Note: the PDK is modified. The flow below ran on IHP SG13G2 with a modified .lib file, in which the cells' delays, pin capacitances and power were randomly rescaled. The results are therefore not those of the original IHP SG13G2. The other PDK files (.lef, .gds, wire RC) are unchanged.

`config.mk`:
```
export PLATFORM = ihp-sg13g2
export DESIGN_NAME = dual_core_mem_arbiter
export DESIGN_NICKNAME = d
export VERILOG_FILES = /design/src/rtl/dual_core_mem_arbiter.sv
export SDC_FILE = /design/constraint.sdc
export NUM_CORES = 1
export LEC_CHECK = 0
export BUFFER_PORTS_ARGS = -buffer_cell sg13g2_buf_2
export CAP_MARGIN = 0
export CORE_MARGIN = 20
export CORE_UTILIZATION = 30
export DETAILED_ROUTE_END_ITERATION = 7
export LIB_FILES = /design/modified/sg13g2_stdcell_typ_1p20V_25C.lib
export PLACE_DENSITY_LB_ADDON = 0.05
export SETUP_SLACK_MARGIN = 0.02
export SYNTH_ARGS = -nofsm -noshare
export SYNTH_HDL_FRONTEND = slang
export SYNTH_SLANG_ARGS = --single-unit
```
`constraint.sdc`:
```
create_clock -name clk -period 1.9 [get_ports clk]
set_input_delay 0 -clock clk [delete_from_list [all_inputs] [get_ports clk]]
set_output_delay 0 -clock clk [all_outputs]
set_load 0.005 [all_outputs]
```
`src/rtl/dual_core_mem_arbiter.sv`:
```
// rtl/dual_core_mem_arbiter.sv - round-robin arbiter of two core LSU ports onto one shared data-memory port
module dual_core_mem_arbiter #(
    parameter int ADDR_W          = 32,
    parameter int DATA_W          = 32,
    parameter int MAX_LOCK_CYCLES = 16
) (
    input  logic                  clk,
    input  logic                  rst_n,
    input  logic                  c0_req,
    input  logic                  c0_we,
    input  logic [ADDR_W-1:0]     c0_addr,
    input  logic [DATA_W-1:0]     c0_wdata,
    input  logic [DATA_W/8-1:0]   c0_be,
    input  logic                  c0_lock,
    output logic                  c0_gnt,
    output logic                  c0_rvalid,
    output logic [DATA_W-1:0]     c0_rdata,
    input  logic                  c1_req,
    input  logic                  c1_we,
    input  logic [ADDR_W-1:0]     c1_addr,
    input  logic [DATA_W-1:0]     c1_wdata,
    input  logic [DATA_W/8-1:0]   c1_be,
    input  logic                  c1_lock,
    output logic                  c1_gnt,
    output logic                  c1_rvalid,
    output logic [DATA_W-1:0]     c1_rdata,
    output logic                  mem_req,
    output logic                  mem_we,
    output logic [ADDR_W-1:0]     mem_addr,
    output logic [DATA_W-1:0]     mem_wdata,
    output logic [DATA_W/8-1:0]   mem_be,
    input  logic                  mem_gnt,
    input  logic                  mem_rvalid,
    input  logic [DATA_W-1:0]     mem_rdata,
    output logic                  owner,
    output logic                  lock_timeout
);
    localparam int CNT_W = $clog2(MAX_LOCK_CYCLES + 1);

    typedef enum logic [1:0] {IDLE, WAIT_RSP, LOCKED} state_t;

    state_t           state_q, state_d;
    logic             prio_q, prio_d;
    logic             owner_q, owner_d;
    logic             lock_q, lock_d;
    logic             hold_q, hold_d;
    logic [CNT_W-1:0] lock_cnt_q, lock_cnt_d;

    logic [1:0] req;
    logic       sel, sel_req, sel_lock, handshake, lock_expire;

    // Requests are ignored while reset is asserted so every output reads 0.
    assign req = {c1_req, c0_req} & {2{rst_n}};

    // A core left waiting on mem_gnt=0 keeps the port even if the other core arrives.
    always_comb begin
        sel = owner_q;
        if (state_q == IDLE) begin
            if (hold_q && req[owner_q]) sel = owner_q;
            else if (req == 2'b11)      sel = prio_q;
            else if (req[1])            sel = 1'b1;
            else if (req[0])            sel = 1'b0;
        end
    end

    assign sel_req     = req[sel];
    assign sel_lock    = sel ? c1_lock : c0_lock;
    assign handshake   = (state_q != WAIT_RSP) && sel_req && mem_gnt;
    assign lock_expire = (state_q == LOCKED) && !sel_req && sel_lock &&
                         (lock_cnt_q == CNT_W'(MAX_LOCK_CYCLES - 1));

    always_ff @(posedge clk or negedge rst_n) begin
        if (!rst_n) begin
            state_q    <= IDLE;
            prio_q     <= 1'b0;
            owner_q    <= 1'b0;
            lock_q     <= 1'b0;
            hold_q     <= 1'b0;
            lock_cnt_q <= '0;
        end else begin
            state_q    <= state_d;
            prio_q     <= prio_d;
            owner_q    <= owner_d;
            lock_q     <= lock_d;
            hold_q     <= hold_d;
            lock_cnt_q <= lock_cnt_d;
        end
    end

    always_comb begin
        state_d    = state_q;
        prio_d     = prio_q;
        owner_d    = owner_q;
        lock_d     = lock_q;
        hold_d     = 1'b0;
        lock_cnt_d = lock_cnt_q;
        case (state_q)
            IDLE: begin
                if (handshake) begin
                    owner_d = sel;
                    lock_d  = sel_lock;
                    state_d = WAIT_RSP;
                end else if (sel_req) begin
                    owner_d = sel;
                    hold_d  = 1'b1;
                end
            end
            WAIT_RSP: begin
                if (mem_rvalid) begin
                    if (lock_q) begin
                        state_d    = LOCKED;
                        lock_cnt_d = '0;
                    end else begin
                        state_d = IDLE;
                        prio_d  = ~owner_q;
                    end
                end
            end
            LOCKED: begin
                if (handshake) begin
                    lock_d     = sel_lock;
                    state_d    = WAIT_RSP;
                    lock_cnt_d = '0;
                end else if (!sel_req) begin
                    if (!sel_lock || lock_expire) begin
                        state_d = IDLE;
                        prio_d  = ~owner_q;
                    end else begin
                        lock_cnt_d = lock_cnt_q + 1'b1;
                    end
                end
            end
            default: state_d = IDLE;
        endcase
    end

    always_comb begin
        mem_req      = 1'b0;
        mem_we       = 1'b0;
        mem_addr     = '0;
        mem_wdata    = '0;
        mem_be       = '0;
        c0_gnt       = 1'b0;
        c1_gnt       = 1'b0;
        c0_rvalid    = 1'b0;
        c1_rvalid    = 1'b0;
        c0_rdata     = '0;
        c1_rdata     = '0;
        owner        = sel;
        lock_timeout = lock_expire;
        if (state_q != WAIT_RSP && sel_req) begin
            mem_req   = 1'b1;
            mem_we    = sel ? c1_we    : c0_we;
            mem_addr  = sel ? c1_addr  : c0_addr;
            mem_wdata = sel ? c1_wdata : c0_wdata;
            mem_be    = sel ? c1_be    : c0_be;
        end
        if (handshake) begin
            c0_gnt = ~sel;
            c1_gnt = sel;
        end
        if (state_q == WAIT_RSP && mem_rvalid) begin
            if (owner_q) begin
                c1_rvalid = 1'b1;
                c1_rdata  = mem_rdata;
            end else begin
                c0_rvalid = 1'b1;
                c0_rdata  = mem_rdata;
            end
        end
    end
endmodule

```
`ihp-sg13g2_excerpts/config.mk`:
```
# Excerpt of ihp-sg13g2/config.mk
# A value set with ?= is a default, which the design's own settings replace.
export DONT_USE_CELLS += \
sg13g2_lgcp_1 \
sg13g2_sighold \
sg13g2_slgcp_1 \
sg13g2_dfrbp_2
export IO_PLACER_V ?= Metal2
export IO_PLACER_H ?= Metal3
export CORE_MARGIN ?= 17.5
export PLACE_DENSITY ?= 0.65
export MIN_ROUTING_LAYER    ?= Metal2
export MAX_ROUTING_LAYER    ?= Metal5
```
`ihp-sg13g2_excerpts/tech.lef`:
```
# Excerpt of ihp-sg13g2/lef/sg13g2_tech.lef
LAYER Metal2
  TYPE ROUTING ;
  DIRECTION VERTICAL ;
  PITCH 0.48 ;
  WIDTH 0.20 ;
END Metal2
LAYER Metal3
  TYPE ROUTING ;
  DIRECTION HORIZONTAL ;
  PITCH 0.42 ;
  WIDTH 0.20 ;
END Metal3
LAYER Metal4
  TYPE ROUTING ;
  DIRECTION VERTICAL ;
  PITCH 0.48 ;
  WIDTH 0.20 ;
END Metal4
LAYER Metal5
  TYPE ROUTING ;
  DIRECTION HORIZONTAL ;
  PITCH 0.42 ;
  WIDTH 0.20 ;
END Metal5
# Excerpt of ihp-sg13g2/lef/sg13g2_stdcell.lef
SITE CoreSite
  CLASS CORE ;
  SIZE 0.48 BY 3.78 ;
END CoreSite
```
`ihp-sg13g2_excerpts/setRC.tcl`:
```
# Excerpt of ihp-sg13g2/setRC.tcl
# kohm/um and pF/um, for estimates until the routed wires are extracted.
set_layer_rc -layer Metal2 -resistance 2.53519E-03 -capacitance 1.69121E-04
set_layer_rc -layer Metal3 -resistance 1.54329E-03 -capacitance 1.82832E-04
set_layer_rc -layer Metal4 -resistance 6.31424E-04 -capacitance 1.66454E-04
set_layer_rc -layer Metal5 -resistance 6.84051E-04 -capacitance 8.57431E-05
set_wire_rc -signal -resistance 2.07259E-03 -capacitance 1.73072E-04
set_wire_rc -clock -resistance 2.48603E-03 -capacitance 1.44812E-04
```
`ihp-sg13g2_excerpts/modified/cells.lib`:
```
/* Modified .lib (not the original IHP SG13G2 values) */
/* An excerpt, not the whole library; the values are the modified ones that the flow read. It holds,
   for a selection of cell families, the type with the most total area after synthesis (run 1). Some
   cells of the worst setup path after synthesis (run 1) are included. Some of that path's arcs have
   their delay table, with only the index points near the path's slews and loads. Where several
   tables fit an arc's edges, the slowest sets its delay; tables that set no delay on this path are
   left out. Further tables are examples, with their first few index points only. Everything else is
   left out. */
/* /design/modified/sg13g2_stdcell_typ_1p20V_25C.lib (modified) */
library (sg13g2_stdcell_typ_1p20V_25C) {
  delay_model : table_lookup;
  capacitive_load_unit (1,pf);
  leakage_power_unit : "1pW";
  time_unit : "1ns";
  voltage_unit : "1V";
  nom_voltage : 1.2;
  power_lut_template (POWER_7x7ds1) {
    variable_1 : input_transition_time;
    variable_2 : total_output_net_capacitance;
  }
  lu_table_template (TIMING_DELAY_7x7ds1) {
    variable_1 : input_net_transition;
    variable_2 : total_output_net_capacitance;
  }
  cell (sg13g2_a21o_1) {
    area : 12.7008;
    pin (X) {
      direction : "output";
      function : "((A1*A2)+B1)";
      timing () {
        related_pin : "A1";
        timing_sense : positive_unate;
        timing_type : combinational;
        when : "!B1";
        cell_fall (TIMING_DELAY_7x7ds1) {
          index_1 ("0.0186, 0.0966");
          index_2 ("0.001, 0.0234");
          values ( \
            "0.129764, 0.219495", \
            "0.171899, 0.262584" \
          );
        }
      }
    }
    pin (A1) {
      direction : "input";
      capacitance : 0.00369591;
    }
    pin (A2) {
      direction : "input";
      capacitance : 0.00381798;
    }
    pin (B1) {
      direction : "input";
      capacitance : 0.00357902;
    }
  }
  cell (sg13g2_a21oi_1) {
    area : 9.072;
    cell_leakage_power : 75.5548;
    pin (Y) {
      direction : "output";
      function : "!((A1*A2)+B1)";
      internal_power () {
        related_pin : "B1";
        rise_power (POWER_7x7ds1) {
          index_1 ("0.0186, 0.0966, 0.174");
          index_2 ("0.001, 0.0234");
          values ( \
            "0.0025355, 0.00304138", \
            "0.00246829, 0.00276001", \
            "0.0026424, 0.00267346" \
          );
        }
      }
    }
    pin (A1) {
      direction : "input";
      capacitance : 0.00409893;
    }
    pin (A2) {
      direction : "input";
      capacitance : 0.00414731;
    }
    pin (B1) {
      direction : "input";
      capacitance : 0.00391447;
    }
  }
  cell (sg13g2_and2_1) {
    area : 9.072;
    cell_leakage_power : 85.3182;
    pin (X) {
      direction : "output";
      function : "(A*B)";
      timing () {
        related_pin : "A";
        timing_sense : positive_unate;
        timing_type : combinational;
        cell_rise (TIMING_DELAY_7x7ds1) {
          index_1 ("0.0186, 0.0966, 0.174");
          index_2 ("0.001, 0.0234");
          values ( \
            "0.078894, 0.160748", \
            "0.1172, 0.200212", \
            "0.142337, 0.226332" \
          );
        }
      }
      internal_power () {
        related_pin : "B";
        rise_power (POWER_7x7ds1) {
          index_1 ("0.0186, 0.0966, 0.174");
          index_2 ("0.001, 0.0234, 0.039");
          values ( \
            "0.0074695, 0.00785422, 0.00785646", \
            "0.00723385, 0.00757823, 0.00767032", \
            "0.00719092, 0.00747799, 0.00751122" \
          );
        }
      }
    }
    pin (A) {
      direction : "input";
      capacitance : 0.00378841;
    }
    pin (B) {
      direction : "input";
      capacitance : 0.00377882;
    }
  }
  cell (sg13g2_buf_2) {
    area : 9.072;
    cell_leakage_power : 114.373;
    pin (X) {
      direction : "output";
      function : "A";
    }
    pin (A) {
      direction : "input";
      capacitance : 0.00298596;
    }
  }
  cell (sg13g2_buf_4) {
    area : 14.5152;
    pin (X) {
      direction : "output";
      function : "A";
      timing () {
        related_pin : "A";
        timing_sense : positive_unate;
        timing_type : combinational;
        cell_fall (TIMING_DELAY_7x7ds1) {
          index_1 ("0.0186, 0.0966");
          index_2 ("0.001, 0.0936");
          values ( \
            "0.0917936, 0.18617", \
            "0.146772, 0.242631" \
          );
        }
      }
    }
    pin (A) {
      direction : "input";
      capacitance : 0.00422045;
    }
  }
  cell (sg13g2_dfrbpq_1) {
    area : 48.9888;
    cell_leakage_power : 234.837;
    pin (Q) {
      direction : "output";
      function : "IQ";
      timing () {
        related_pin : "CLK";
        timing_sense : non_unate;
        timing_type : rising_edge;
        cell_fall (TIMING_DELAY_7x7ds1) {
          index_1 ("0.0186, 0.0966, 0.174");
          index_2 ("0.0234, 0.039");
          values ( \
            "0.347136, 0.404593", \
            "0.409776, 0.467461", \
            "0.451698, 0.50932" \
          );
        }
      }
    }
    pin (CLK) {
      direction : "input";
      capacitance : 0.00409913;
    }
    pin (D) {
      direction : "input";
      capacitance : 0.00210104;
    }
    pin (RESET_B) {
      direction : "input";
      capacitance : 0.00752826;
    }
    ff (IQ,IQN) {
      clear : "RESET_B'";
      clocked_on : "CLK";
      next_state : "D";
    }
  }
  cell (sg13g2_inv_1) {
    area : 5.4432;
    cell_leakage_power : 27.0914;
    pin (Y) {
      direction : "output";
      function : "!(A)";
      timing () {
        related_pin : "A";
        timing_sense : negative_unate;
        timing_type : combinational;
        cell_rise (TIMING_DELAY_7x7ds1) {
          index_1 ("0.0186, 0.0966");
          index_2 ("0.001, 0.0234, 0.039");
          values ( \
            "0.0222099, 0.0916887, 0.138388", \
            "0.0430201, 0.137569, 0.186129" \
          );
        }
      }
    }
    pin (A) {
      direction : "input";
      capacitance : 0.00358431;
    }
  }
  cell (sg13g2_mux2_1) {
    area : 18.144;
    cell_leakage_power : 113.316;
    pin (X) {
      direction : "output";
      function : "(!S*A0)+(S*A1)";
      timing () {
        related_pin : "A0";
        timing_sense : positive_unate;
        timing_type : combinational;
        cell_rise (TIMING_DELAY_7x7ds1) {
          index_1 ("0.0186, 0.0966, 0.174");
          index_2 ("0.001, 0.0234");
          values ( \
            "0.100314, 0.189982", \
            "0.145406, 0.235497", \
            "0.176091, 0.267316" \
          );
        }
      }
    }
    pin (A0) {
      direction : "input";
      capacitance : 0.00344788;
    }
    pin (A1) {
      direction : "input";
      capacitance : 0.00357692;
    }
    pin (S) {
      direction : "input";
      capacitance : 0.00626238;
    }
  }
  cell (sg13g2_nand2_1) {
    area : 7.2576;
    cell_leakage_power : 37.373;
    pin (Y) {
      direction : "output";
      function : "!(A*B)";
      internal_power () {
        related_pin : "B";
        rise_power (POWER_7x7ds1) {
          index_1 ("0.0186, 0.0966, 0.174");
          index_2 ("0.001, 0.0234, 0.039");
          values ( \
            "0.00157288, 0.00169185, 0.00167195", \
            "0.00144987, 0.00158208, 0.00158627", \
            "0.00154368, 0.00153236, 0.00156228" \
          );
        }
      }
    }
    pin (A) {
      direction : "input";
      capacitance : 0.00282821;
    }
    pin (B) {
      direction : "input";
      capacitance : 0.00291856;
    }
  }
  cell (sg13g2_nand4_1) {
    area : 10.8864;
    pin (Y) {
      direction : "output";
      function : "!(A*B*C*D)";
      timing () {
        related_pin : "C";
        timing_sense : negative_unate;
        timing_type : combinational;
        cell_fall (TIMING_DELAY_7x7ds1) {
          index_1 ("0.0966, 0.174");
          index_2 ("0.001, 0.0234, 0.039");
          values ( \
            "0.197099, 0.539752, 0.770849", \
            "0.230794, 0.58876, 0.821161" \
          );
        }
      }
    }
    pin (A) {
      direction : "input";
      capacitance : 0.00281361;
    }
    pin (B) {
      direction : "input";
      capacitance : 0.00295013;
    }
    pin (C) {
      direction : "input";
      capacitance : 0.00296849;
    }
    pin (D) {
      direction : "input";
      capacitance : 0.00293935;
    }
  }
  cell (sg13g2_nor2_2) {
    area : 10.8864;
    pin (Y) {
      direction : "output";
      function : "!(A+B)";
      timing () {
        related_pin : "A";
        timing_sense : negative_unate;
        timing_type : combinational;
        cell_rise (TIMING_DELAY_7x7ds1) {
          index_1 ("0.0186, 0.0966, 0.174");
          index_2 ("0.0234, 0.039");
          values ( \
            "0.112575, 0.160654", \
            "0.145112, 0.194034", \
            "0.170374, 0.22215" \
          );
        }
      }
    }
    pin (A) {
      direction : "input";
      capacitance : 0.00800858;
    }
    pin (B) {
      direction : "input";
      capacitance : 0.00773396;
    }
  }
  cell (sg13g2_nor2b_1) {
    area : 9.072;
    cell_leakage_power : 117.232;
    pin (Y) {
      direction : "output";
      function : "!(A+!B_N)";
    }
    pin (A) {
      direction : "input";
      capacitance : 0.0040344;
    }
    pin (B_N) {
      direction : "input";
      capacitance : 0.00312698;
    }
  }
  cell (sg13g2_o21ai_1) {
    area : 9.072;
    cell_leakage_power : 75.984;
    pin (Y) {
      direction : "output";
      function : "!((A1+A2)*B1)";
      timing () {
        related_pin : "A1";
        timing_sense : negative_unate;
        timing_type : combinational;
        cell_fall (TIMING_DELAY_7x7ds1) {
          index_1 ("0.0966, 0.174, 0.3294, 0.6408");
          index_2 ("0.001, 0.0234");
          values ( \
            "0.0783371, 0.188914", \
            "0.096178, 0.220739", \
            "0.119273, 0.272367", \
            "0.147223, 0.35145" \
          );
        }
      }
    }
    pin (A1) {
      direction : "input";
      capacitance : 0.00495618;
    }
    pin (A2) {
      direction : "input";
      capacitance : 0.00491068;
    }
    pin (B1) {
      direction : "input";
      capacitance : 0.00471816;
    }
  }
  cell (sg13g2_or2_1) {
    area : 9.072;
    cell_leakage_power : 91.916;
    pin (X) {
      direction : "output";
      function : "(A+B)";
      timing () {
        related_pin : "A";
        timing_sense : positive_unate;
        timing_type : combinational;
        cell_rise (TIMING_DELAY_7x7ds1) {
          index_1 ("0.0186, 0.0966, 0.174");
          index_2 ("0.001, 0.0234");
          values ( \
            "0.0665127, 0.144362", \
            "0.110366, 0.188833", \
            "0.138646, 0.21814" \
          );
        }
      }
    }
    pin (A) {
      direction : "input";
      capacitance : 0.00274031;
    }
    pin (B) {
      direction : "input";
      capacitance : 0.0025498;
    }
  }
}
```
# results with the modified .lib
## Word-level counts from Yosys, hierarchy flattened

Cells that the tools add are included.
Widths: inputs -> output; s select.

- Input bits: 178
- Flip-flop bits (word level): 11

- Reduce and logical (&&, ||, !) cells: 19
- Magnitude comparators: 2
- Muxes and demuxes: 53
- Equal/unequal tests: 15
- Add/subtract/negate cells: 1
- Bitwise gates (word level): 3

Operators by type and width:

| cell | count |
|---|---|
| $mux 32 | 8 |
| $mux 1 | 29 |
| $mux 5 | 5 |
| $mux 2 | 6 |
| $ne 2x2->1 const B | 6 |
| $pmux 5 s2 | 1 |
| $mux 4 | 2 |
| $logic_and 1x1->1 | 7 |
| $ne 3x3->1 const B | 2 |
| $pmux 2 s3 | 1 |
| $reduce_and 6->1 | 1 |
| $add 5x1->5 const B | 1 |
| $eq 5x4->1 const B | 1 |
| $reduce_and 5->1 | 1 |
| $eq 2x2->1 const B | 2 |
| $lt 1x2->1 const B | 2 |
| $ne 2x1->1 const B | 2 |
| $reduce_and 2->1 | 2 |
| $reduce_and 4->1 | 1 |
| $reduce_bool 2->1 | 2 |
| $ne 3x2->1 const B | 1 |
| $and 2x2->2 | 1 |
| $eq 2x1->1 const B | 1 |
| $logic_not 1->1 | 2 |
| other kinds (5) | 6 |

## Longest topological paths before layout

Gate-level depths: netlist (run 1).

- Word-level depth: 17
- Gate-level depth with buffers: 9

## Worst setup path before layout (run 1)

No wires, ideal clock.

- Path type: register to register
- Start: register state_q[1]
- End: register lock_cnt_q[0]
- Path buffers: 1
- Cell stages (with the launch flop): 8
- Slack: -0.003 ns
- Clock period less this slack: 1.903 ns
- Data required time: 1.695 ns
- Arrival: 1.698 ns
- Path through: dfrbpq_1 nor2_2 nand4_1 a221oi_1 o21ai_1 buf_4 a21o_1 a21o_1

- Longest elaborated chain between the ends: 11

Ends and longest elaborated chain:

| element | line | source |
|---|---|---|
| start: declaration | 42 | `state_t state_q, state_d;` |
| start signal: assignment | 81 | `state_q <= state_d;` |
| $logic_not 2->1 | 58 | `if (state_q == IDLE) begin` |
| $mux 1 | 58 |  |
| $mux 1 (implied by the code) (2 in a row) | 66 | `assign sel_req = req[sel];` |
| $logic_not 1->1 | n/a |  |
| $logic_and 1x1->1 (3 in a row) | 69 | `assign lock_expire = (state_q == LOCKED) && !sel_req && sel_lock &&` |
| $logic_or 1x1->1 | 125 | `if (!sel_lock \|\| lock_expire) begin` |
| $ne 3x3->1 (no source line) | n/a |  |
| $reduce_and 5->1 (no source line) | n/a |  |
| end signal: assignment | 86 | `lock_cnt_q <= lock_cnt_d;` |
| end: declaration | 47 | `logic [CNT_W-1:0] lock_cnt_q, lock_cnt_d;` |

Several ways; a longest one is shown, not always the timed one. The select of a mux whose other input is x is not followed.
A chain may end at the register's enable or synchronous reset.

## Worst setup path in the final report (run 1)

- Start: register state_q[0]
- End: output mem_wdata[31]

- Longest elaborated chain between the ends: 6

Ends and longest elaborated chain:

| element | line | source |
|---|---|---|
| $logic_not 2->1 | 58 |  |
| $mux 1 | 58 |  |
| $mux 1 (implied by the code) (2 in a row) | 66 |  |
| $logic_and 1x1->1 | 151 | `if (state_q != WAIT_RSP && sel_req) begin` |
| $mux 32 * | 151 |  |
| end: declaration | 30 | `output logic [DATA_W-1:0] mem_wdata,` |

Every way passes the cells marked *; elsewhere a longest branch is shown, timed or not. The select of a mux whose other input is x is not followed.

## Use of the excerpt's cells after synthesis (run 1)

Instances and area:

| library cell | count | area of all instances (um^2) |
|---|---|---|
| nand2_1 | 146 | 1059.6 |
| and2_1 | 74 | 671.3 |
| a21oi_1 | 71 | 644.1 |
| dfrbpq_1 | 11 | 538.9 |
| buf_2 | 16 | 145.2 |
| o21ai_1 | 13 | 117.9 |
| mux2_1 | 3 | 54.4 |
| nor2b_1 | 5 | 45.4 |
| or2_1 | 5 | 45.4 |
| nand4_1 | 4 | 43.5 |
| inv_1 | 7 | 38.1 |
| a21o_1 | 2 | 25.4 |
| buf_4 | 1 | 14.5 |
| nor2_2 | 1 | 10.9 |
| other types (15) | 47 | 442.7 |
| total | 406 | 3897.3 |

## Worst setup path after synthesis (run 1), arc by arc

No wires, ideal clock.

- Path type: register to register
- Launch clock arrival: 0.0000 ns

Arcs:

| library cell | timing arc | edges | slew at the input (ns) | fanout | load capacitance (pF) | cell delay (ns) | arrival at the output (ns) |
|---|---|---|---|---|---|---|---|
| dfrbpq_1 | CLK->Q | rise->fall | 0.0000 | 7 | 0.0302 | 0.3571 | 0.3571 |
| nor2_2 | A->Y | fall->rise | 0.1640 | 6 | 0.0239 | 0.1687 | 0.5258 |
| nand4_1 | C->Y | rise->fall | 0.1354 | 1 | 0.0040 | 0.2607 | 0.7866 |
| a221oi_1 | B1->Y | fall->rise | 0.1700 | 2 | 0.0078 | 0.2882 | 1.0747 |
| o21ai_1 | A1->Y | rise->fall | 0.2380 | 1 | 0.0040 | 0.1242 | 1.1989 |
| buf_4 | A->X | fall->fall | 0.0743 | 10 | 0.0392 | 0.1704 | 1.3693 |
| a21o_1 | A1->X | fall->fall | 0.0669 | 1 | 0.0038 | 0.1670 | 1.5363 |
| a21o_1 | A2->X | fall->fall | 0.0451 | 1 | 0.0021 | 0.1613 | 1.6976 |

- Arrival: 1.6976 ns
- Data required time: 1.6950 ns
- Slack: -0.0025 ns

# results with the modified .lib
==> results.py, run 1 <==
metrics = {
    "routing": {
        "routedWlPerCell_um": 27.71,
        "drc": 0,
        "via_per_inst": 5.090,
        "drtAntennaViolNets": 0,
        "routed_wl_mm": 22.72,
        "drtIter0Drc": 225,
        "dr.pass1.iters": 4,
        "vias": 4174,
    },
    "worst_setup_path": {
        "crit_path_start_kind": "register",
        "path_buf_inv": 5,
        "slowest_stage": "dfrbpq_2",
        "worstPathRequired_ns": 1.90,
        "slowest_delay_ns": 0.36,
        "critical-path-top-delay-family": "buffers and inverters",
        "cp.arrival_ns": 2.25,
        "worstPathMaxFanout": 8,
        "criticalPathCategory": "reg -> out",
        "crit_chain": "nor2_2 > buf_2 > o21ai_1 > or2_1 > nand2b_2 > buf_8 > buf_8 > buf_2 > a21oi_1 > buf_2",
        "crit_cells": 10,
        "cpMostUsedCell": "buf_2",
        "ff2ff_path_depth": 8,
        "crit_path_end_kind": "output pin",
    },
    "floorplan": {
        "pin_count": 318,
        "die_w_um": 154.0,
        "start_util": 0.3125,
        "rows": 29,
        "nWellTaps": 0,
        "fp.dieH_um": 154.0,
        "dieArea_um2": 23710,
        "core-area_um2": 12470,
    },
    "pwr": {
        "ir_drop_mv": 5.376,
        "combPwrFrac": 0.845,
        "p_leak_nw": 197.2,
        "p_sw_frac": 0.3418,
        "p_switching_w": 0.001454,
        "power.internal_w": 0.002799,
        "clockPowerShare": 0.043,
        "power_frac_seq": 0.112,
        "powerDensity_nw_per_um2": 462.5,
    },
    "timing": {
        "timing.final.crit_share": 1.183,
        "hold_viol": 0,
        "setup_viol": 145,
        "finalSetupTns_ns": -26.92,
        "timing.hold.ws_ns": 0.1275,
        "fanout_violations": 0,
        "slew_violations": 0,
        "rsz0062_at_grt": "true",
        "worst_slack_ns": -0.3469,
        "worstMarginPinSlew_ns": 0.2954,
        "maxClockFrequency_mhz": 445.0,
        "finalClockSkew_ns": 0.004523,
        "final.min_clock_period_ns": 2.247,
        "max_slew_margin": 0.8822,
    },
    "min_path": {
        "worstHoldPathType": "in -> async",
    },
    "synth": {
        "syn_inst": 406,
        "yosys_register_bits": 11,
        "synth_top_area_cell": "nand2_1",
        "syn_area_um2": 3897,
        "synth_ff_type": "dfrbpq_1",
        "synth_area_per_cell_um2": 9.599,
        "yosys.area.top_type_share": 0.2719,
        "syn_nets": 584,
        "ys_warn_count": 1,
        "ys_types": 29,
        "ys_seq_area_frac": 0.1383,
        "synth_area_leaders": "nand2_1, and2_1, a21oi_1, dfrbpq_1, buf_2",
    },
    "finish": {
        "final_layout_size_suffix_gt1_frac": 0.6183,
        "diodes": 0,
        "syn2layout_area_growth_pct": 135.9,
        "fill_cells": 635,
        "layout_commonest_cell": "buf_2",
        "nets": 999,
        "final_cell_mix": "buf_2, nand2_1, and2_1, nand2_2, buf_8",
    },
    "run_status": {
        "violations": "setup timing",
        "status": "complete, but fails checks",
    },
    "placed_design": {
        "io_buffers": 317,
        "gp_congestion": 0.6678,
        "dp_hpwl_mm": 18.41,
    },
    "grt": {
        "track_usage": 0.1177,
        "grt_max_degree": 9,
        "grt_pass1_vias": 4019,
        "grt_pass1_wl_mm": 30.94,
        "antenna_found_initial": 0,
        "grt_overflow": 0,
    },
    "clocking": {
        "cts_buffers": 3,
        "clock_sinks": 11,
        "cts_tree": "done",
        "cts-root-buf": "buf_4",
        "cts_max_level": 1,
        "cts_buffer_depth": 2,
        "clock_latency_ns": 0.28,
        "clk_transition_reported_paths_ns": 0.08,
    },
    "flow_run": {
        "drv_cap": 0,
    },
}
power groups by stage:
stage               Combinational, W  Sequential (W)  Clock [W]
finish                       0.00359        0.000475   0.000184
global route                 0.00378        0.000476   0.000191
CTS                          0.00304        0.000471   0.000184
detailed placement           0.00207        0.000477          0
global placement             0.00203        0.000477          0
floorplan                   0.000937        0.000485          0
flip-flops by register name, summed over array words and instances (netlist names):
register / flops
lock_cnt_q: 5
owner_q: 1
hold_q: 1
lock_q: 1
state_q: 2
prio_q: 1
stage by stage:
stage,cell area [µm²],setup WS (ns),cells,total power [W],util
after global placement,7339,-0.01998,776,0.002509,0.5885
after detailed placement,7347,-0.1987,777,0.002544,0.5891
after CTS,8544,-0.2566,808,0.003693,0.6851
after floorplan,3899,0.05154,406,0.001422,-
after global routing,9195,-0.4639,820,0.004444,0.7374
final,9195,-0.3469,820,0.004253,0.7374
worst paths after layout:
| path | endpoint | slack, ns | startpoint |
|---|---|---|---|
| worst max-delay path | mem_wdata[31] | -0.35 | state_q[0] |
| worst min-delay path | hold_q | 0.13 | rst_n |
| worst max register to register | lock_cnt_q[2] | -0.27 | state_q[0] |
| worst min register to register | lock_cnt_q[4] | 0.53 | lock_cnt_q[4] |
| max in group asynchronous | lock_cnt_q[3] | 1.20 | rst_n |
| min in group clk | hold_q | 0.28 | mem_gnt |
layer usage:
metal,routed length [µm],GRT usage,up-vias
Metal4,731,0.0009681,0
Metal3,9514,0.1795,108
Metal1,-,-,2146
Metal5,0,0,-
Metal2,12470,0.3059,1920
timing repair:
action,in CTS,in global routing
hold buffers,1,0
setup buffers,26,13
endpoints found under the hold margin,1,0
pin swaps,46,72
endpoints found under the setup margin,141,147
resized for setup,149,87
area by class of cell:
class,instances,area [µm²],area share
clock buffers,4,58.06,0.006314
repair buffers,442,5077,0.5521
inverters,8,58.06,0.006314
multi-input cells,355,3456,0.3759
flip-flops and latches,11,546.1,0.05939
cells in the mapped netlist (2+ instances only):
cell	instances
a21o_1	2
a21oi_1	71
a21oi_2	2
and2_1	74
buf_1	15
buf_2	16
dfrbpq_1	11
inv_1	7
mux2_1	3
nand2_1	146
nand2b_1	4
nand3_1	4
nand4_1	4
nor2_1	6
nor2b_1	5
nor3_1	4
o21ai_1	13
or2_1	5
or2_2	2
or3_1	2
or4_1	2
logic make-up (layout without fill, tap and decap cells):
logic type,count (synthesis),in the layout,share of synthesized area
AND/OR/NAND/NOR,262,262,0.5512
AO/OA/AOI/OAI,90,90,0.2160
buffers and inverters,40,454,0.08054
flip-flops,11,11,0.1383
multiplexers,3,3,0.01397
No activity file was read; power rests on OpenSTA's default activity.
==> run 2: changes to the inputs <==
--- a/config.mk
+++ b/config.mk
@@ -12,7 +12,9 @@
 export DETAILED_ROUTE_END_ITERATION = 7
 export LIB_FILES = /design/modified/sg13g2_stdcell_typ_1p20V_25C.lib
 export PLACE_DENSITY_LB_ADDON = 0.05
+export REMOVE_ABC_BUFFERS = 1
 export SETUP_SLACK_MARGIN = 0.02
+export SLEW_MARGIN = 20
 export SYNTH_ARGS = -nofsm -noshare
 export SYNTH_HDL_FRONTEND = slang
 export SYNTH_SLANG_ARGS = --single-unit
# results with the modified .lib
==> results.py, run 2 (synthesis results as in run 1) <==
metrics = {
    "run_status": {
        "status": "complete, but fails checks",
        "violations": "setup timing",
    },
    "routing": {
        "wl_metal2_mm": 12.33,
        "vias": 4145,
        "wl_metal3_mm": 9.481,
        "drtIter0Drc": 238,
        "via_per_inst": 5.111,
        "dr.pass1.iters": 4,
        "routedWlPerCell_um": 27.67,
        "drc": 0,
        "route.metal4.wl_um": 628,
        "routed_wl_mm": 22.44,
        "drtAntennaViolNets": 0,
    },
    "floorplan": {
        "core-area_um2": 12470,
        "die_w_um": 154.0,
        "fp.dieH_um": 154.0,
        "pin_count": 318,
        "start_util": 0.3125,
        "rows": 29,
        "dieArea_um2": 23710,
        "nWellTaps": 0,
    },
    "clocking": {
        "cts_buffers": 3,
        "clock_latency_ns": 0.29,
        "clk_transition_reported_paths_ns": 0.08,
        "clock_sinks": 11,
        "cts_buffer_depth": 2,
        "cts_max_level": 1,
        "cts-root-buf": "buf_4",
        "cts_tree": "done",
    },
    "worst_setup_path": {
        "ff2ff_setup_slack_ns": -0.26,
        "ff2ff_path_depth": 8,
        "regToRegStartpoint": "state_q[1]",
        "worstPathRequired_ns": 1.90,
        "criticalPathCategory": "reg -> out",
        "crit_path_start_kind": "register",
        "r2r-end": "lock_cnt_q[2]",
        "cp.arrival_ns": 2.18,
        "crit_path_end_kind": "output pin",
        "worstPathMaxFanout": 8,
    },
    "grt": {
        "grt_pass1_vias": 3930,
        "track_usage": 0.1175,
        "grt_max_degree": 9,
        "antenna_found_initial": 0,
        "grt_pass1_wl_mm": 30.69,
        "grt_overflow": 0,
    },
    "timing": {
        "slew_violations": 0,
        "worstMarginPinSlew_ns": 0.3442,
        "maxClockFrequency_mhz": 458.2,
        "max_slew_margin": 0.8627,
        "setup_viol": 145,
        "fanout_violations": 0,
        "timing.final.crit_share": 1.149,
        "timing.hold.ws_ns": 0.2164,
        "final.min_clock_period_ns": 2.183,
        "rsz0062_at_grt": "true",
        "finalSetupTns_ns": -24.25,
        "hold_viol": 0,
        "worst_slack_ns": -0.2826,
        "finalClockSkew_ns": 0.009051,
    },
    "finish": {
        "layout_commonest_cell": "buf_2",
        "fill_cells": 665,
        "fin_util": 0.7100,
        "fin_area_um2": 8854,
        "syn2layout_area_growth_pct": 127.2,
        "diodes": 0,
        "largest_registers": "lock_cnt_q (5), state_q (2)",
        "regMostFlops": "lock_cnt_q",
        "nets": 990,
        "final_layout_size_suffix_gt1_frac": 0.6017,
        "final_cell_mix": "buf_2, nand2_1, and2_1, buf_1, a21oi_2",
        "largest_reg_flops": 5,
    },
    "pwr": {
        "powerDensity_nw_per_um2": 436.9,
        "p_leak_nw": 204.2,
        "ir_drop_mv": 8.164,
    },
    "placed_design": {
        "placed_area_um2": 7234,
        "dp_hpwl_mm": 18.35,
        "gp_congestion": 0.6563,
        "io_buffers": 317,
        "place_ws_ns": -0.1595,
    },
    "min_path": {
        "whs_path_depth": 4,
        "worstHoldPathType": "in -> reg",
        "hold_end": "hold_q",
        "hp-start": "mem_gnt",
    },
    "flow_run": {
        "drv_cap": 0,
    },
}
## run 2: changes by cell type in the layout (fill, tap and decap cells not counted), sizes merged
| cell | previous run | this run |
|---|---|---|
| buf | 445 | 436 |
## run 2: layer usage
layer	up-vias	track usage	part of all wire
Metal5	-	0	0
Metal4	0	0.001355	0.028
Metal3	107	0.1791	0.42
Metal2	1902	0.3051	0.55
Metal1	2136	-	-
## run 2: worst max path at each step
stage / startpoint / end / cells past startpoint
after floorplan: state_q[1] / mem_addr[0] / 6
after CTS: hold_q / mem_be[3] / 10
after global placement: hold_q / mem_wdata[8] / 8
final: state_q[1] / mem_wdata[20] / 9
after global routing: state_q[1] / lock_cnt_q[2] / 8
after detailed placement: hold_q / mem_addr[11] / 8
## run 2: power by group
| group | switching (W) | total (W) | internal, W |
|---|---|---|---|
| clock network | 0.0000715 | 0.000183 | 0.000112 |
| registers | 0.0000349 | 0.000473 | 0.000438 |
| logic | 0.00129 | 0.00321 | 0.00192 |
| total | 0.00140 | 0.00387 | 0.00247 |
## run 2: through the flow
step	std cells	power, W
after floorplan	374	0.001444
after global placement	772	0.002484
after detailed placement	772	0.002508
after CTS	805	0.003363
after global routing	811	0.004057
final	811	0.003869
## run 2: worst max-delay path: stages (launching register included)
cell and delay [ns]:
dfrbpq_2 0.36, nor2_2 0.13, buf_1 0.16, o21ai_1 0.10, or2_1 0.17, nand2b_2 0.29, buf_8 0.21, buf_4 0.16
a21oi_1 0.14, buf_2 0.18
## run 2: cell type report
type / count / area [µm²] / area share
Sequential cell: 11 / 546.1 / 0.06168
Multi-Input combinational cell: 355 / 3444 / 0.3889
Inverter: 8 / 50.80 / 0.005738
Clock buffer: 4 / 58.06 / 0.006557
Timing Repair Buffer: 433 / 4756 / 0.5371
## run 2: repair_timing
action / 4_1_cts / 5_1_grt
gates resized for setup: 110 / 93
setup endpoints to repair: 143 / 146
hold buffers: 1 / 0
pin swaps: 37 / 70
setup buffers: 29 / 6
endpoints found under the hold margin: 1 / 0
==> run 3: changes to the inputs <==
--- a/config.mk
+++ b/config.mk
@@ -5,6 +5,7 @@
 export SDC_FILE = /design/constraint.sdc
 export NUM_CORES = 1
 export LEC_CHECK = 0
+export ABC_AREA = 1
 export BUFFER_PORTS_ARGS = -buffer_cell sg13g2_buf_2
 export CAP_MARGIN = 0
 export CORE_MARGIN = 20
# results with the modified .lib
==> results.py, run 3 <==
metrics = {
    "run_status": {
        "status": "complete, but fails checks",
        "violations": "setup timing",
    },
    "worst_setup_path": {
        "r2r-end": "state_q[1]",
        "criticalPathCategory": "reg -> out",
        "slowest_delay_ns": 0.36,
        "ff2ff_setup_slack_ns": -0.20,
        "ff2ff_path_depth": 15,
        "worstPathMaxFanout": 8,
        "slowest_stage": "dfrbpq_2",
        "regToRegStartpoint": "state_q[0]",
        "crit_chain": "nor2_2 > inv_2 > o21ai_1 > inv_2 > nor2_2 > buf_8 > buf_16 > buf_8 > nor2b_1 > a21oi_1 > nor2_1 > buf_2",
        "worstPathRequired_ns": 1.90,
        "crit_path_end_kind": "output pin",
        "crit_path_end": "mem_wdata[2]",
        "crit_path_start_kind": "register",
        "cp.arrival_ns": 2.14,
        "timing.critical_path.from": "state_q[0]",
    },
    "pwr": {
        "clockPowerShare": 0.032,
        "power_frac_seq": 0.095,
        "power.internal_w": 0.003584,
        "combPwrFrac": 0.873,
        "p_switching_w": 0.002032,
        "powerDensity_nw_per_um2": 576.2,
        "p_sw_frac": 0.3618,
        "p_leak_nw": 201.7,
        "ir_drop_mv": 8.014,
    },
    "floorplan": {
        "core-area_um2": 12680,
        "rows": 29,
        "dieArea_um2": 24340,
        "fp.dieH_um": 156.0,
        "pin_count": 318,
        "nWellTaps": 0,
        "start_util": 0.3184,
        "die_w_um": 156.0,
    },
    "placed_design": {
        "dp_hpwl_mm": 19.00,
        "dp_cells": 821,
        "io_buffers": 317,
        "gp_congestion": 0.6252,
    },
    "timing": {
        "setup_viol": 136,
        "timing.hold.ws_ns": 0.1910,
        "finalClockSkew_ns": 0.002538,
        "rsz0062_at_grt": "true",
        "timing.final.crit_share": 1.126,
        "maxClockFrequency_mhz": 467.5,
        "slew_violations": 0,
        "max_slew_margin": 0.8597,
        "hold_viol": 0,
        "final.min_clock_period_ns": 2.139,
        "worstMarginPinSlew_ns": 0.3518,
        "fanout_violations": 0,
        "worst_slack_ns": -0.2388,
    },
    "finish": {
        "final_cell_mix": "buf_2, nor2_1, nor2_2, nor2b_1, buf_1",
        "syn2layout_area_growth_pct": 141.4,
        "nets": 1038,
        "multi_input_area_um2": 3482,
        "instances_no_fill": 859,
        "largest_reg_flops": 5,
        "regMostFlops": "lock_cnt_q",
        "final_layout_size_suffix_gt1_frac": 0.6228,
        "layout_commonest_cell": "buf_2",
        "fill_cells": 595,
        "seqCellArea_um2": 547.9,
        "diodes": 0,
        "largest_registers": "lock_cnt_q (5), state_q (2)",
    },
    "synth": {
        "ys_seq_area_frac": 0.1335,
        "yosys_register_bits": 11,
        "ys_warn_count": 1,
        "synth_ff_type": "dfrbpq_1",
        "synth_common_cells": "nor2_1, nor2b_1, a21oi_1, inv_1, nor3_1",
        "synth_area_leaders": "nor2_1, nor2b_1, a21oi_1, dfrbpq_1, inv_1",
        "synth_top_area_cell": "nor2_1",
        "syn_inst": 448,
        "ys_types": 19,
        "yosys.cell_count.top_type": "nor2_1",
        "syn_area_um2": 4037,
        "yosys.area.top_type_share": 0.2876,
        "synth_area_per_cell_um2": 9.011,
    },
    "grt": {
        "antenna_found_initial": 0,
        "grt_overflow": 0,
        "grt_pass1_vias": 3817,
        "track_usage": 0.1130,
        "grt_pass1_wl_mm": 30.16,
        "grt_max_degree": 9,
    },
    "routing": {
        "vias": 4337,
        "dr.pass1.iters": 6,
        "route.metal4.wl_mm": 1.083,
        "via_per_inst": 5.049,
        "drtIter0Drc": 249,
        "wl_metal3_mm": 9.414,
        "drtAntennaViolNets": 0,
        "wl_metal2_mm": 13.25,
        "routed_wl_mm": 23.75,
        "routed.top_layer": "Metal4",
        "drc": 0,
        "routedWlPerCell_um": 27.64,
    },
    "clocking": {
        "clock_latency_ns": 0.28,
        "cts_tree": "done",
        "clock_sinks": 11,
        "clk_transition_reported_paths_ns": 0.08,
        "cts_max_level": 1,
        "cts_buffer_depth": 2,
        "cts_buffers": 3,
        "cts-root-buf": "buf_4",
    },
    "flow_run": {
        "drv_cap": 0,
    },
    "min_path": {
        "worstHoldPathType": "in -> reg",
    },
}
==> run 3: changes by cell type in the layout (fill, tap and decap cells not counted), moves of 12 or more <==
cell / before / now
nor2_1: 4 / 97
and2_1: 71 / 0
nor3_2: 2 / 14
a21oi_2: 44 / 29
buf_16: 10 / 28
nor2b_1: 3 / 64
nor2b_2: 2 / 17
a21oi_1: 29 / 43
inv_1: 6 / 46
nand2_1: 110 / 1
nor2_2: 3 / 69
nand2_2: 36 / 2
==> run 3: cell families after synthesis <==
group                  count (synthesis)  share of synthesized area
AND/OR/NAND/NOR                      275                     0.5537
buffers and inverters                 85                     0.1357
AO/OA/AOI/OAI                         74                     0.1663
flip-flops                            11                     0.1335
XOR/XNOR                               3                    0.01079
==> run 3: routing by layer <==
metal	track usage	vias to the layer above
Metal2	0.3065	1982
Metal1	-	2205
Metal4	0.001711	0
Metal5	0	-
Metal3	0.1617	150
==> run 3: worst min-delay path by stage <==
| stage | from | endpoint | slack (ns) | cells past startpoint |
|---|---|---|---|---|
| 2_1_floorplan | mem_rdata[0] | c0_rdata[0] | 0.08 | 2 |
| 3_3_place_gp | mem_gnt | hold_q | 0.24 | 2 |
| 3_5_place_dp | mem_gnt | hold_q | 0.24 | 2 |
| 4_1_cts | mem_rvalid | state_q[0] | 0.16 | 5 |
| 5_1_grt | mem_rvalid | state_q[0] | 0.26 | 5 |
| 6_report | mem_rvalid | state_q[0] | 0.19 | 5 |
==> run 3: stage by stage <==
| step | total power (W) | utilization | cell area (µm²) | TNS [ns] | worst slack (ns) |
|---|---|---|---|---|---|
| 6_report | 0.005617 | 0.7686 | 9747 | -14.04 | -0.2388 |
| 5_1_grt | 0.005872 | 0.7686 | 9747 | -30.38 | -0.3698 |
| 4_1_cts | 0.004985 | 0.6887 | 8733 | -6.923 | -0.1241 |
| 3_5_place_dp | 0.003309 | 0.5879 | 7455 | -3.018 | -0.1320 |
| 3_3_place_gp | 0.003261 | 0.5879 | 7455 | -0.3880 | -0.04440 |
| 2_1_floorplan | 0.001583 | - | 3803 | -276.13 | -3.883 |
==> run 3: final cells by class <==
class,instances,share of cell area
inverter,56,0.03388
sequential,11,0.05622
timing repair buffer,436,0.5467
multi-input combinational,352,0.3572
clock buffer,4,0.005957
==> run 3: power groups by stage <==
| stage | Combinational [W] | Sequential, W | Clock [W] |
|---|---|---|---|
| after floorplan | 0.00104 | 0.000538 | 0 |
| after global placement | 0.00273 | 0.000528 | 0 |
| after detailed placement | 0.00278 | 0.000531 | 0 |
| after CTS | 0.00427 | 0.000529 | 0.000184 |
| after global routing | 0.00514 | 0.000542 | 0.000193 |
| final | 0.00490 | 0.000534 | 0.000180 |
==> run 3: worst max-delay path, delay by kind of cell (launching register included) <==
family	cells	cell delay, ns
AO/OA/AOI/OAI	2	0.34
AND/OR/NAND/NOR	4	0.34
buffers and inverters	6	0.82
flip-flops	1	0.36
==> run 3: what timing repair did <==
| item | in CTS | in global routing |
|---|---|---|
| hold buffers | 1 | 0 |
| gates cloned | 0 | 0 |
| gates resized for setup | 139 | 138 |
| pin swaps | 44 | 20 |
| hold endpoints to repair | 1 | 0 |
| setup buffers | 19 | 17 |
| endpoints found under the setup margin | 131 | 146 |
